### src/rtl/mem_req_sequencer.sv
// rtl/mem_req_sequencer.sv - in-order read/write request sequencer for the single-port memory
// Commands queue in a small FIFO and go out as one-cycle memory strobes; one read in flight at a time.
module mem_req_sequencer #(
   parameter int ADDR_W    = 6,
   parameter int DATA_W    = 8,
   parameter int CMD_DEPTH = 4,
   parameter int RD_LAT    = 1
) (
   input  logic              clk,
   input  logic              reset,
   input  logic              req_valid,
   output logic              req_ready,
   input  logic              req_we,
   input  logic [ADDR_W-1:0] req_addr,
   input  logic [DATA_W-1:0] req_wdata,
   output logic              rsp_valid,
   input  logic              rsp_ready,
   output logic [DATA_W-1:0] rsp_rdata,
   output logic [ADDR_W-1:0] mem_addr,
   output logic              mem_wr_en,
   output logic              mem_rd_en,
   output logic [DATA_W-1:0] mem_wdata,
   input  logic [DATA_W-1:0] mem_rdata,
   output logic              busy
);
   localparam int PW    = $clog2(CMD_DEPTH);
   localparam int PTR_W = PW + 1;
   localparam int EW    = 1 + ADDR_W + DATA_W;
   localparam int CW    = $clog2(RD_LAT + 1);

   localparam logic [2:0] S_IDLE     = 3'd0;
   localparam logic [2:0] S_ISSUE_WR = 3'd1;
   localparam logic [2:0] S_ISSUE_RD = 3'd2;
   localparam logic [2:0] S_WAIT_RD  = 3'd3;
   localparam logic [2:0] S_RESP     = 3'd4;

   logic [EW-1:0]    fifo_mem [CMD_DEPTH];
   logic [PTR_W-1:0] wr_ptr, rd_ptr, wr_ptr_n, rd_ptr_n;
   logic [2:0]       state, state_n;
   logic [CW-1:0]    lat_cnt;
   logic [EW-1:0]    head;
   logic             push, pop, lat_done, issue_slot, full_n;

   assign head       = fifo_mem[rd_ptr[PW-1:0]];
   assign push       = req_valid && req_ready;
   assign lat_done   = (state == S_WAIT_RD) && (lat_cnt == CW'(RD_LAT));
   assign issue_slot = (state == S_IDLE) || (state == S_ISSUE_WR) ||
                       ((state == S_RESP) && rsp_ready);
   assign pop        = (wr_ptr != rd_ptr) && issue_slot;
   assign wr_ptr_n   = wr_ptr + PTR_W'(push);
   assign rd_ptr_n   = rd_ptr + PTR_W'(pop);
   assign full_n     = (wr_ptr_n[PW] != rd_ptr_n[PW]) &&
                       (wr_ptr_n[PW-1:0] == rd_ptr_n[PW-1:0]);

   always_ff @(posedge clk) begin
      if (push) fifo_mem[wr_ptr[PW-1:0]] <= {req_we, req_addr, req_wdata};
   end

   // A pop always overrides the default transition, which is what gives back-to-back issue.
   always_comb begin
      state_n = state;
      case (state)
         S_IDLE:     state_n = S_IDLE;
         S_ISSUE_WR: state_n = S_IDLE;
         S_ISSUE_RD: state_n = S_WAIT_RD;
         S_WAIT_RD:  if (lat_done) state_n = S_RESP;
         S_RESP:     if (rsp_ready) state_n = S_IDLE;
         default:    state_n = S_IDLE;
      endcase
      if (pop) state_n = head[EW-1] ? S_ISSUE_WR : S_ISSUE_RD;
   end

   always_ff @(posedge clk or negedge reset) begin
      if (!reset) begin
         state     <= S_IDLE;
         wr_ptr    <= '0;
         rd_ptr    <= '0;
         lat_cnt   <= '0;
         req_ready <= 1'b1;
         busy      <= 1'b0;
         mem_wr_en <= 1'b0;
         mem_rd_en <= 1'b0;
         mem_addr  <= '0;
         mem_wdata <= '0;
         rsp_valid <= 1'b0;
         rsp_rdata <= '0;
      end else begin
         state     <= state_n;
         wr_ptr    <= wr_ptr_n;
         rd_ptr    <= rd_ptr_n;
         req_ready <= !full_n;
         busy      <= (wr_ptr_n != rd_ptr_n) || (state_n != S_IDLE);
         mem_wr_en <= pop && head[EW-1];
         mem_rd_en <= pop && !head[EW-1];
         if (pop) begin
            mem_addr <= head[EW-2 -: ADDR_W];
            if (head[EW-1]) mem_wdata <= head[DATA_W-1:0];
         end
         // Counter sits at 1 outside WAIT_RD so the first wait cycle already counts.
         lat_cnt <= (state == S_WAIT_RD) ? lat_cnt + CW'(1) : CW'(1);
         if (lat_done) begin
            rsp_valid <= 1'b1;
            rsp_rdata <= mem_rdata;
         end else if ((state == S_RESP) && rsp_ready) begin
            rsp_valid <= 1'b0;
         end
      end
   end
endmodule

### config.mk
export PLATFORM = asap7
export DESIGN_NAME = mem_req_sequencer
export DESIGN_NICKNAME = d
export VERILOG_FILES = /design/src/rtl/mem_req_sequencer.sv
export SDC_FILE = /design/constraint.sdc
export NUM_CORES = 1
export LEC_CHECK = 0
export ABC_AREA = 1
export BUFFER_PORTS_ARGS = -buffer_cell BUFx4_ASAP7_75t_R
export CORE_MARGIN = 1
export CORE_UTILIZATION = 58
export CORNER = TC
export DETAILED_ROUTE_END_ITERATION = 7
export GPL_ROUTABILITY_DRIVEN = 1
export GPL_TIMING_DRIVEN = 0
export PLACE_DENSITY = 0.87
export SKIP_CTS_REPAIR_TIMING = 1
export SKIP_LAST_GASP = 1
export SYNTH_ARGS = -nofsm -noshare
export SYNTH_HDL_FRONTEND = slang
export SYNTH_SLANG_ARGS = --single-unit
### constraint.sdc
# times in ps, capacitances in fF
create_clock -name clk -period 370 [get_ports clk]
set_input_delay 18.5 -clock clk [delete_from_list [all_inputs] [get_ports clk]]
set_output_delay 18.5 -clock clk [all_outputs]
set_load 5 [all_outputs]
==> After elaboration in Yosys (flattened, before gate mapping) <==
Memories as Yosys holds them, arrays and structs flattened.
Cells that the tools add are included.
{ "totals": {"ram_bits": 60, "register_bits": 37, "in_bits": 27, "n_memories": 1, "output_inout_bits": 27} }
{ "mem_list": {"columns": ["name", "depth", "width", "rd", "rd_ports_with_merged_regs", "write_ports", "line", "source"], "rows": [
  ["fifo_mem", 4, 15, 1, 0, 1, "37", "logic [EW-1:0] fifo_mem [CMD_DEPTH];"]
]} }
{ "op_classes": {"reduce_logical": 16, "n_addsub": 3, "eq_ne": 8, "muxes": 10} }
{ "ops": {"columns": ["op", "n"], "rows": [
  ["$mux W3", 3],
  ["$pmux W3 S3", 1],
  ["$logic_and A1 B1 Y1", 7],
  ["$add A3 B1 Y3", 2],
  ["$eq A3 B2 Y1 const B", 2],
  ["$ne A3 B3 Y1", 2],
  ["$mux W1", 5],
  ["$eq A3 B1 Y1 const B", 1],
  ["$eq A3 B3 Y1 const B", 1],
  ["$logic_not A3 Y1", 1],
  ["$logic_or A1 B1 Y1", 3],
  ["$reduce_bool A3 Y1", 1],
  ["$eq A2 B2 Y1", 1],
  ["$logic_not A1 Y1", 2],
  ["$mux W2", 1],
  ["$reduce_and A2 Y1", 1],
  ["$reduce_bool A2 Y1", 1],
  ["$add A1 B1 Y1 const B", 1],
  ["$ne A1 B1 Y1", 1]
]} }

==> Longest topological paths before layout <==
Gate-level depths: netlist of run 1.
{ "depth": {"word_depth": 8, "ltp_mapped": 9, "depth_no_buf": 9} }

==> Worst setup path after synthesis of run 1 <==
Ideal clock, no wire load.
{ "synth_path": {"path_type": "flip-flop to flip-flop", "from": "register state[1]", "to": "register busy", "path_stages_with_launch": 9, "required_ps": 343.3, "t_arrival_ps": 253.1, "setup_time_ps": 26.7, "path_slack_ps": 90.3, "path_cell_list": "DFFASRHQNx1 -> AND2x2 -> INVx1 -> OAI21x1 -> NAND3x1 -> NOR3x1 -> OAI21x1 -> NAND2x1 -> NAND3x1"} }
{ "synth_via": {"elab_chain_len": 7, "word_cells_on_any_way": 18} }
{ "synth_lines": {"columns": ["item", "line", "source"], "rows": [
  ["start: declaration", "39", "logic [2:0] state, state_n;"],
  ["start signal: assignment", "88", "state <= state_n;"],
  ["$eq A3 B1 Y1, or another cell as far along", "47", "assign issue_slot = (state == S_IDLE) || (state == S_ISSUE_WR) ||"],
  ["$logic_or A1 B1 Y1, or another cell as far along", "47", null],
  ["$logic_or A1 B1 Y1 or $mux W3 (tied branches)", "47, 66", null],
  ["$logic_and A1 B1 Y1 or $pmux W3 S3 (tied branches)", "49, 62", null],
  ["$add A3 B1 Y3 or $mux W3 (tied branches)", "51, 70", null],
  ["$ne A3 B3 Y1 or $reduce_bool A3 Y1 (tied branches)", "92", "busy <= (wr_ptr_n != rd_ptr_n) || (state_n != S_IDLE);"],
  ["$logic_or A1 B1 Y1 *", "92", null],
  ["end signal: assignment", "92", null],
  ["end: declaration", "24", "output logic busy"]
]} }
Every way passes the cells marked *; elsewhere a longest branch is shown, timed or not.
A chain may end at the register's enable or synchronous reset.

==> Worst setup path after layout of run 1 <==
Same ends and word-level chain as after synthesis.

==> results.sh, run 1 <==
export IMPL_status="finished, final reports clean"
export IMPL_regArea_sq_um=31.5
export IMPL_grt_pass1_vias=4016
export IMPL_clk_pin_slew_ps=29
export IMPL_drv_cap=0
export IMPL_powerDensity_nw_per_um2=23800
export IMPL_synth_top_flop_cell="DFFHQNx1"
export IMPL_rsz0062_at_grt="no"
export IMPL_synth_seq_cells=97
export IMPL_power_frac_seq=0.352
export IMPL_cts_buffers=9
export IMPL_drive_gt1_frac=0.375
export IMPL_holdPathEnd="state[2]"
export IMPL_initial_core_util=0.593
export IMPL_cp_arrival_ps=350
export IMPL_rrSetupSlack_ps=66
export IMPL_required_ps=416
export IMPL_yosys_area_top_type_share=0.262
export IMPL_yosys_area_share_adder=0
export IMPL_cp_end_kind="flip-flop"
export IMPL_power_internal_uw=1160
export IMPL_io_pins=54
export IMPL_drc=0
export IMPL_wl_per_cell_um=1.79
export IMPL_cts_sinks=97
export IMPL_placed_area_sq_um=76.0
export IMPL_leakagePower_uw=0.0607
export IMPL_power_switching_uw=779
export IMPL_core_area_sq_um=113
export IMPL_dieArea_sq_um=162
export IMPL_crit_path_max_fanout=5
export IMPL_grt_first_pass_wirelength_um=1960
export IMPL_fin_cells=707
export IMPL_yosys_area_top_type="DFFHQNx1"
export IMPL_fillers=535
export IMPL_placed_cells=641
export IMPL_synth_compound_area_frac=0.204
export IMPL_nets=651
export IMPL_drt_total_wl_um=1260
export IMPL_ys_async_sr_fraction=0.381
export IMPL_cts_max_path_buffers=2
export IMPL_min_period_ps=304
export IMPL_fin_area_sq_um=81.6
export IMPL_synth_area_top_cells="DFFHQNx1, DFFASRHQNx1, NAND2x1"
export IMPL_drt_iter0_markers=57
export IMPL_antenna_cells=0
export IMPL_worstReg2RegEnd="busy"
export IMPL_p_sw_frac=0.401
export IMPL_grtUsageTotal=0.0946
export IMPL_avgViaCountPerCell=6.43
export IMPL_crit_path_start_kind="flip-flop"
export IMPL_setup_viol=0
export IMPL_die_h_um=12.7
export IMPL_synthSimpleGateAreaFrac=0.232
export IMPL_area_delta_synth_final_pct=22.3
export IMPL_portBuffers=53
export IMPL_ff2ff_path_depth=8
export IMPL_num_vias=4549
export IMPL_setup_tns_ps=0
export IMPL_firstDrtPassIters=4
export IMPL_r2r_start="state[1]"
export IMPL_synth_avg_cell_area_sq_um=0.141
export IMPL_die_x_um=12.7
export IMPL_synth_comb_area_leader="simple AND/OR/NAND/NOR gates"
export IMPL_place_gp_congestion=0.554
export IMPL_tightestPinTransition_ps=166
export IMPL_htreeDepth=3
export IMPL_hp_class="in -> reg"
export IMPL_clkPwrFrac=0.100
export IMPL_maxSlewHeadroom=0.483
export IMPL_grt_overflow=0
export IMPL_report_final_hold_viol_count=0
export IMPL_synth_warnings=1
export IMPL_fin_total_pwr_uw=1940
export IMPL_clockRootBuffer="BUFx4"
export IMPL_cts_tree="done"
export IMPL_rows=39
export IMPL_worstHoldPathCells=5
export IMPL_fmax_mhz=3290
export IMPL_p_comb_frac=0.548
export IMPL_synth_most_common_cell="NAND2x1"
export IMPL_multi_input_area_sq_um=30.5
export IMPL_finalCritPeriodShare=0.821
export IMPL_yosysSeqAreaShare=0.472
export IMPL_synth_xor_area_share=0.0216
export IMPL_skew_ps=5.48
export IMPL_maxSlewViolCount=0
export IMPL_critPathKind="reg -> reg"
export IMPL_synth_distinct_cells=29
export IMPL_syn_inst=474
export IMPL_netlist_area_sq_um=66.7
export IMPL_clock_latency_ps=66
export IMPL_grt_max_degree=38
export IMPL_min_delay_start="rsp_ready"
export IMPL_yosys_top_cells_count="NAND2x1, DFFHQNx1, OA21x2"
export IMPL_ir_worst_vdd_mv=11.0
export IMPL_postRouteAntennaNets=0
export IMPL_dpl_hpwl_um=866
[how the worst max path moves through the flow]
stage / startpoint / end / slack [ps]
detailed placement: state[1] / busy / 69
global route: state[1] / busy / 52
global placement: state[1] / busy / 75
CTS: state[1] / busy / 67
floorplan: state[1] / busy / 90
finish: state[1] / busy / 66
[power by group through the flow]
stage | clock network, uW | registers (uW) | logic [uW]
floorplan | 0 | 686 | 884
global route | 203 | 693 | 1110
detailed placement | 0 | 697 | 1050
CTS | 195 | 684 | 1050
global placement | 0 | 694 | 1040
finish | 194 | 683 | 1060
[routing by layer]
metal  share of wire  vias up  wire (um)  global-route usage
M3              0.52      269        658               0.193
M1                 -     1786          -                   -
M2              0.36     2450        452               0.214
M4             0.090       44        114              0.0212
M7                 0        -          0                   0
M6                 0        0          0                   0
M5             0.030        0         38              0.0345
[cell type report]
cell class | instances | area share
well taps | 78 | 0.0279
plain buffers | 28 | 0.0322
multi-input cells | 303 | 0.374
clock buffers | 13 | 0.0209
inverters | 45 | 0.0247
repair buffers | 103 | 0.111
tie cells | 37 | 0.0198
clock inverters | 3 | 0.00304
flip-flops and latches | 97 | 0.386
[worst max-delay path, stage by stage, from the launching register on]
cell	delay [ps]
DFFASRHQNx1	84
AND2x2	35
INVx1	13
OAI21x1	18
NAND3x1	46
NOR2x1	29
OAI21x1	18
AOI21x1	18
NAND3x1	19
[stage by stage]
step	utilization	setup slack (ps)	hold WS, ps
6_report	0.725	66.3	7.07
5_1_grt	0.725	51.5	4.33
4_1_cts	0.692	66.7	-35.8
3_5_place_dp	0.675	68.7	39.3
3_3_place_gp	0.675	74.7	38.8
2_1_floorplan	-	90.3	-8.17
[cell families after synthesis]
logic type      after synthesis
compound gates              130
xor+xnor                      9
buf+inv                      73
flops                        97
other cells                   1
simple gates                164
[state kept, by name, indices dropped and copies added (netlist names)]
register and flops:
fifo_mem 60, mem_wdata 8, rsp_rdata 8, mem_addr 6, rd_ptr 3, state 3, wr_ptr 3, busy 1
lat_cnt 1, mem_rd_en 1, mem_wr_en 1, req_ready 1, rsp_valid 1
[layout by cell type, fill, tap and decap left out, types with 15 or more instances in the layout]
master / n
NAND2x1: 111
BUFx4: 62
AO32x1: 15
OA21x2: 60
BUFx2: 74
AOI21x1: 20
INVx1: 42
DFFHQNx1: 60
AO21x1: 19
DFFASRHQNx1: 37
NOR2x1: 33
TIEHIx1: 37
No activity file was read; power rests on OpenSTA's default activity.
==> inputs of run 2 (changes only) <==
ABC_AREA = 0   (was 1)
PLACE_DENSITY = 0.88   (was 0.87)
clock period = 285 ps   (was 370 ps; I/O delays follow)
==> results.sh, run 2 <==
export IMPL_status="finished, final reports clean"
export IMPL_nets=648
export IMPL_place_gp_congestion=0.558
export IMPL_io_pins=54
export IMPL_maxSlewViolCount=0
export IMPL_synth_seq_cells=97
export IMPL_ir_worst_vdd_mv=14.4
export IMPL_cts_sinks=97
export IMPL_die_h_um=12.4
export IMPL_initial_core_util=0.594
export IMPL_antenna_cells=0
export IMPL_path_cells="XNOR2x2, AND3x4, NOR3x2, BUFx12f, NAND2x2, OR3x1, OA21x2"
export IMPL_drc=0
export IMPL_fillers=511
export IMPL_avgViaCountPerCell=6.36
export IMPL_cts_tree="done"
export IMPL_core_area_sq_um=106
export IMPL_synth_warnings=1
export IMPL_rows=38
export IMPL_grt_pass1_vias=3927
export IMPL_firstDrtPassIters=4
export IMPL_hp_class="in -> reg"
export IMPL_netlist_area_sq_um=63.2
export IMPL_dp_slack_ps=-7.98
export IMPL_largest_reg_flops=60
export IMPL_yosys_area_top_type_share=0.277
export IMPL_timing_final_ws_setup_ps=7.12
export IMPL_die_x_um=12.4
export IMPL_ys_async_sr_fraction=0.381
export IMPL_critPathKind="reg -> reg"
export IMPL_area_delta_synth_final_pct=24.6
export IMPL_synth_most_common_cell="INVx1"
export IMPL_wl_per_cell_um=1.78
export IMPL_synth_area_top_cells="DFFHQNx1, DFFASRHQNx1, NAND2x1"
export IMPL_grt_max_degree=38
export IMPL_leakagePower_uw=0.0598
export IMPL_min_period_ps=278
export IMPL_drt_total_wl_um=1250
export IMPL_cp_end_kind="flip-flop"
export IMPL_dpl_hpwl_um=856
export IMPL_tightestPinTransition_ps=162
export IMPL_htreeDepth=3
export IMPL_grtUsageTotal=0.0951
export IMPL_whs_ps=3.77
export IMPL_final_common_cell="BUFx2"
export IMPL_required_ps=337
export IMPL_cp_top_family="flip-flops"
export IMPL_crit_slowest_cell="DFFASRHQNx1"
export IMPL_crit_path_max_fanout=11
export IMPL_critPathBufInv=1
export IMPL_cpPeakStageDelay_ps=87
export IMPL_fmax_mhz=3600
export IMPL_skew_ps=7.20
export IMPL_report_final_hold_viol_count=0
export IMPL_fin_area_sq_um=78.8
export IMPL_crit_path_start_kind="flip-flop"
export IMPL_postRouteAntennaNets=0
export IMPL_synth_avg_cell_area_sq_um=0.139
export IMPL_yosysSeqAreaShare=0.499
export IMPL_cts_buffers=9
export IMPL_powerDensity_nw_per_um2=30600
export IMPL_num_vias=4468
export IMPL_cp_arrival_ps=330
export IMPL_placed_area_sq_um=72.4
export IMPL_maxSlewHeadroom=0.493
export IMPL_setup_viol=0
export IMPL_syn_inst=456
export IMPL_dieArea_sq_um=155
export IMPL_drt_iter0_markers=123
export IMPL_synth_distinct_cells=32
export IMPL_yosys_top_cells_count="INVx1, NAND2x1, DFFHQNx1"
export IMPL_clockRootBuffer="BUFx2"
export IMPL_clock_latency_ps=69
export IMPL_synth_top_flop_cell="DFFHQNx1"
export IMPL_drive_gt1_frac=0.435
export IMPL_clk_pin_slew_ps=43
export IMPL_grt_overflow=0
export IMPL_portBuffers=53
export IMPL_cts_max_path_buffers=2
export IMPL_drv_cap=0
export IMPL_finalCritPeriodShare=0.975
export IMPL_grt_first_pass_wirelength_um=1860
export IMPL_final_util=0.741
export IMPL_yosys_area_top_type="DFFHQNx1"
export IMPL_rsz0062_at_grt="no"
export IMPL_layout_common_cells="BUFx2, INVx1, NAND2x1"
run 2: cell count changes in the layout (fill, tap and decap cells not counted), sizes merged, moves of 6 or more:
cell / previous run / this run
INV: 48 / 69
OA211: 0 / 29
AND2: 2 / 8
OA21: 60 / 51
AOI21: 20 / 1
OR3: 0 / 20
NAND3: 6 / 0
AO21: 28 / 38
BUF: 144 / 153
AO32: 15 / 0
OAI21: 7 / 1
XNOR2: 4 / 13
NAND2: 113 / 63
run 2: power by group:
| part | leakage [uW] | switching, uW | total (uW) | internal (uW) |
|---|---|---|---|---|
| clock | 0.00142 | 127 | 193 | 65.9 |
| sequential | 0.0204 | 129 | 873 | 744 |
| combinational | 0.0380 | 634 | 1350 | 715 |
run 2: final cells by class:
type	count	area, sq um	area share
clock buffer	14	1.18	0.0150
clock inverter	2	0.160	0.00203
buffer	21	1.84	0.0233
timing repair buffer	118	10.3	0.131
multi-input combinational	270	26.9	0.341
sequential	97	31.5	0.400
tie	37	1.62	0.0205
tap	76	2.22	0.0281
inverter	67	3.08	0.0390
run 2: logic make-up after synthesis:
kind of cell | count (synthesis) | synth area share
simple gates | 135 | 0.194
other cells | 1 | 0.000692
flops | 97 | 0.499
compound gates | 121 | 0.195
buf+inv | 89 | 0.0777
xor+xnor | 13 | 0.0337
run 2: layer usage:
layer  routed length [um]  up-vias  global-route usage
M1                      -     1756                   -
M2                    436     2410               0.218
M3                    646      267               0.192
M4                    136       35              0.0305
M5                     32        0              0.0253
M6                      0        0                   0
M7                      0        -                   0
run 2: worst register-to-register path, stage delays in order, from the launching register on:
cell	delay (ps)
DFFASRHQNx1	87
XNOR2x2	38
AND3x4	28
NOR3x2	19
BUFx12f	27
NAND2x2	19
OR3x1	22
OA21x2	22
run 2: final timing paths:
path,startpoint,end,slack [ps],depth (start not counted)
worst min register to register,fifo_mem[2][14],fifo_mem[2][14],63,2
min in group asynchronous,reset,mem_rd_en,4,3
worst max register to register,wr_ptr[1],mem_wdata[0],7,7
max in group asynchronous,reset,req_ready,210,3
worst max-delay path,wr_ptr[1],mem_wdata[0],7,7
worst min-delay path,rsp_ready,state[2],4,5
run 2: stage by stage:
stage,cells,power [uW],TNS (ps)
after global routing,702,2490,0
final,702,2410,0
after global placement,621,2130,-11.1
after floorplan,492,1930,0
after detailed placement,621,2150,-42.0
after CTS,637,2330,-151
==> inputs of run 3 (changes only) <==
CORE_UTILIZATION = 53   (was 58)
PLACE_DENSITY = 0.82   (was 0.88)
==> results.sh, run 3 (same netlist as run 2, synthesis figures left out) <==
export IMPL_status="finished, final reports clean"
export IMPL_postRouteAntennaNets=0
export IMPL_power_frac_seq=0.357
export IMPL_clk_pin_slew_ps=28
export IMPL_p_comb_frac=0.539
export IMPL_power_switching_uw=887
export IMPL_critPathBufInv=1
export IMPL_grt_overflow=0
export IMPL_min_delay_start="mem_rdata[6]"
export IMPL_grtUsageTotal=0.0899
export IMPL_fmax_mhz=3540
export IMPL_drv_cap=0
export IMPL_die_x_um=12.9
export IMPL_antenna_cells=0
export IMPL_dieArea_sq_um=167
export IMPL_crit_cells=6
export IMPL_r2r_start="wr_ptr[0]"
export IMPL_timing_final_ws_setup_ps=2.79
export IMPL_largest_reg_flops=60
export IMPL_cts_max_path_buffers=2
export IMPL_io_pins=54
export IMPL_crit_path_start_kind="flip-flop"
export IMPL_path_cells="INVx1, AND4x2, XNOR2x1, XNOR2x1, XNOR2x2, OR3x1"
export IMPL_cpPeakStageDelay_ps=78
export IMPL_hp_class="in -> reg"
export IMPL_grt_pass1_vias=3894
export IMPL_wl_m3_um=642
export IMPL_cp_top_family="XOR/XNOR gates"
export IMPL_leakagePower_uw=0.0602
export IMPL_cp_end_kind="flip-flop"
export IMPL_regArea_sq_um=31.5
export IMPL_layout_common_cells="BUFx2, INVx1, BUFx4"
export IMPL_cts_tree="done"
export IMPL_dp_slack_ps=-7.16
export IMPL_tightestPinTransition_ps=159
export IMPL_powerDensity_nw_per_um2=31100
export IMPL_htreeDepth=3
export IMPL_drt_iter0_markers=106
export IMPL_wl_per_cell_um=1.79
export IMPL_drt_total_wl_um=1240
export IMPL_grt_first_pass_wirelength_um=1890
export IMPL_fin_total_pwr_uw=2450
export IMPL_avgViaCountPerCell=6.34
export IMPL_maxSlewViolCount=0
export IMPL_rows=40
export IMPL_skew_ps=4.80
export IMPL_core_area_sq_um=117
export IMPL_power_internal_uw=1570
export IMPL_place_gp_congestion=0.552
export IMPL_portBuffers=53
export IMPL_crit_slowest_cell="DFFASRHQNx1"
export IMPL_clkPwrFrac=0.104
export IMPL_cts_sinks=97
export IMPL_worstReg2RegEnd="req_ready"
export IMPL_cts_buffers=9
export IMPL_maxSlewHeadroom=0.504
export IMPL_final_common_cell="BUFx2"
export IMPL_firstDrtPassIters=4
export IMPL_clockRootBuffer="BUFx4"
export IMPL_critPathKind="reg -> reg"
export IMPL_clock_latency_ps=65
export IMPL_p_sw_frac=0.362
export IMPL_die_h_um=12.9
export IMPL_nets=637
export IMPL_setup_tns_ps=0
export IMPL_area_delta_synth_final_pct=24.6
export IMPL_num_vias=4405
export IMPL_worstHoldPathCells=4
export IMPL_rsz0062_at_grt="yes"
export IMPL_multi_input_area_sq_um=26.9
export IMPL_rrSetupSlack_ps=3
export IMPL_wl_m2_um=453
export IMPL_drive_gt1_frac=0.424
export IMPL_routed_wl_m4_um=112
export IMPL_holdPathEnd="rsp_rdata[6]"
export IMPL_required_ps=348
export IMPL_min_period_ps=282
export IMPL_setup_viol=0
export IMPL_initial_core_util=0.539
export IMPL_dpl_hpwl_um=861
export IMPL_path_common_cell="XNOR2x1"
export IMPL_grt_max_degree=38
export IMPL_crit_path_max_fanout=4
export IMPL_fillers=614
export IMPL_final_util=0.672
export IMPL_finalCritPeriodShare=0.990
export IMPL_drc=0
export IMPL_cp_arrival_ps=345
export IMPL_ff2ff_path_depth=6
export IMPL_report_final_hold_viol_count=0
export IMPL_ir_worst_vdd_mv=13.9
==> run 3: power by group through the flow <==
stage,clock network [uW],logic (uW),registers [uW]
2_1_floorplan,0,1050,881
3_3_place_gp,0,1250,891
3_5_place_dp,0,1260,894
4_1_cts,258,1270,878
5_1_grt,269,1380,886
6_report,256,1320,876
==> run 3: worst min-delay path, delay by kind of cell <==
family | cells | cell delay [ps]
AO/OA/AOI/OAI | 1 | 20
buffers and inverters | 3 | 56
==> run 3: area by class of cell <==
class,instances,area share
clock inverter,2,0.00240
tap,80,0.0296
tie,37,0.0205
multi-input combinational,270,0.342
clock buffer,14,0.0235
timing repair buffer,107,0.120
sequential,97,0.400
buffer,21,0.0231
inverter,67,0.0388
==> run 3: routing by layer <==
metal,vias up,part of all wire,GRT usage
M1,1734,-,-
M2,2395,0.36,0.209
M3,236,0.52,0.184
M4,40,0.090,0.0183
M5,0,0.028,0.0288
M6,0,0,0
M7,-,0,0
==> run 3: how the worst max path moves through the flow <==
stage	from	to	slack (ps)
after CTS	wr_ptr[1]	fifo_mem[3][14]	-7
after floorplan	wr_ptr[0]	req_ready	20
final	wr_ptr[0]	req_ready	3
after global placement	wr_ptr[1]	fifo_mem[3][14]	-5
after detailed placement	wr_ptr[0]	fifo_mem[3][14]	-7
after global routing	wr_ptr[0]	req_ready	-3
==> run 3: stage by stage <==
stage	std cells	hold WS, ps	cell area, sq um
after floorplan	492	-12.4	64.8
after global placement	625	35.3	72.6
after detailed placement	625	34.7	72.6
after CTS	641	-38.6	74.6
after global routing	695	5.17	78.8
final	695	8.53	78.8
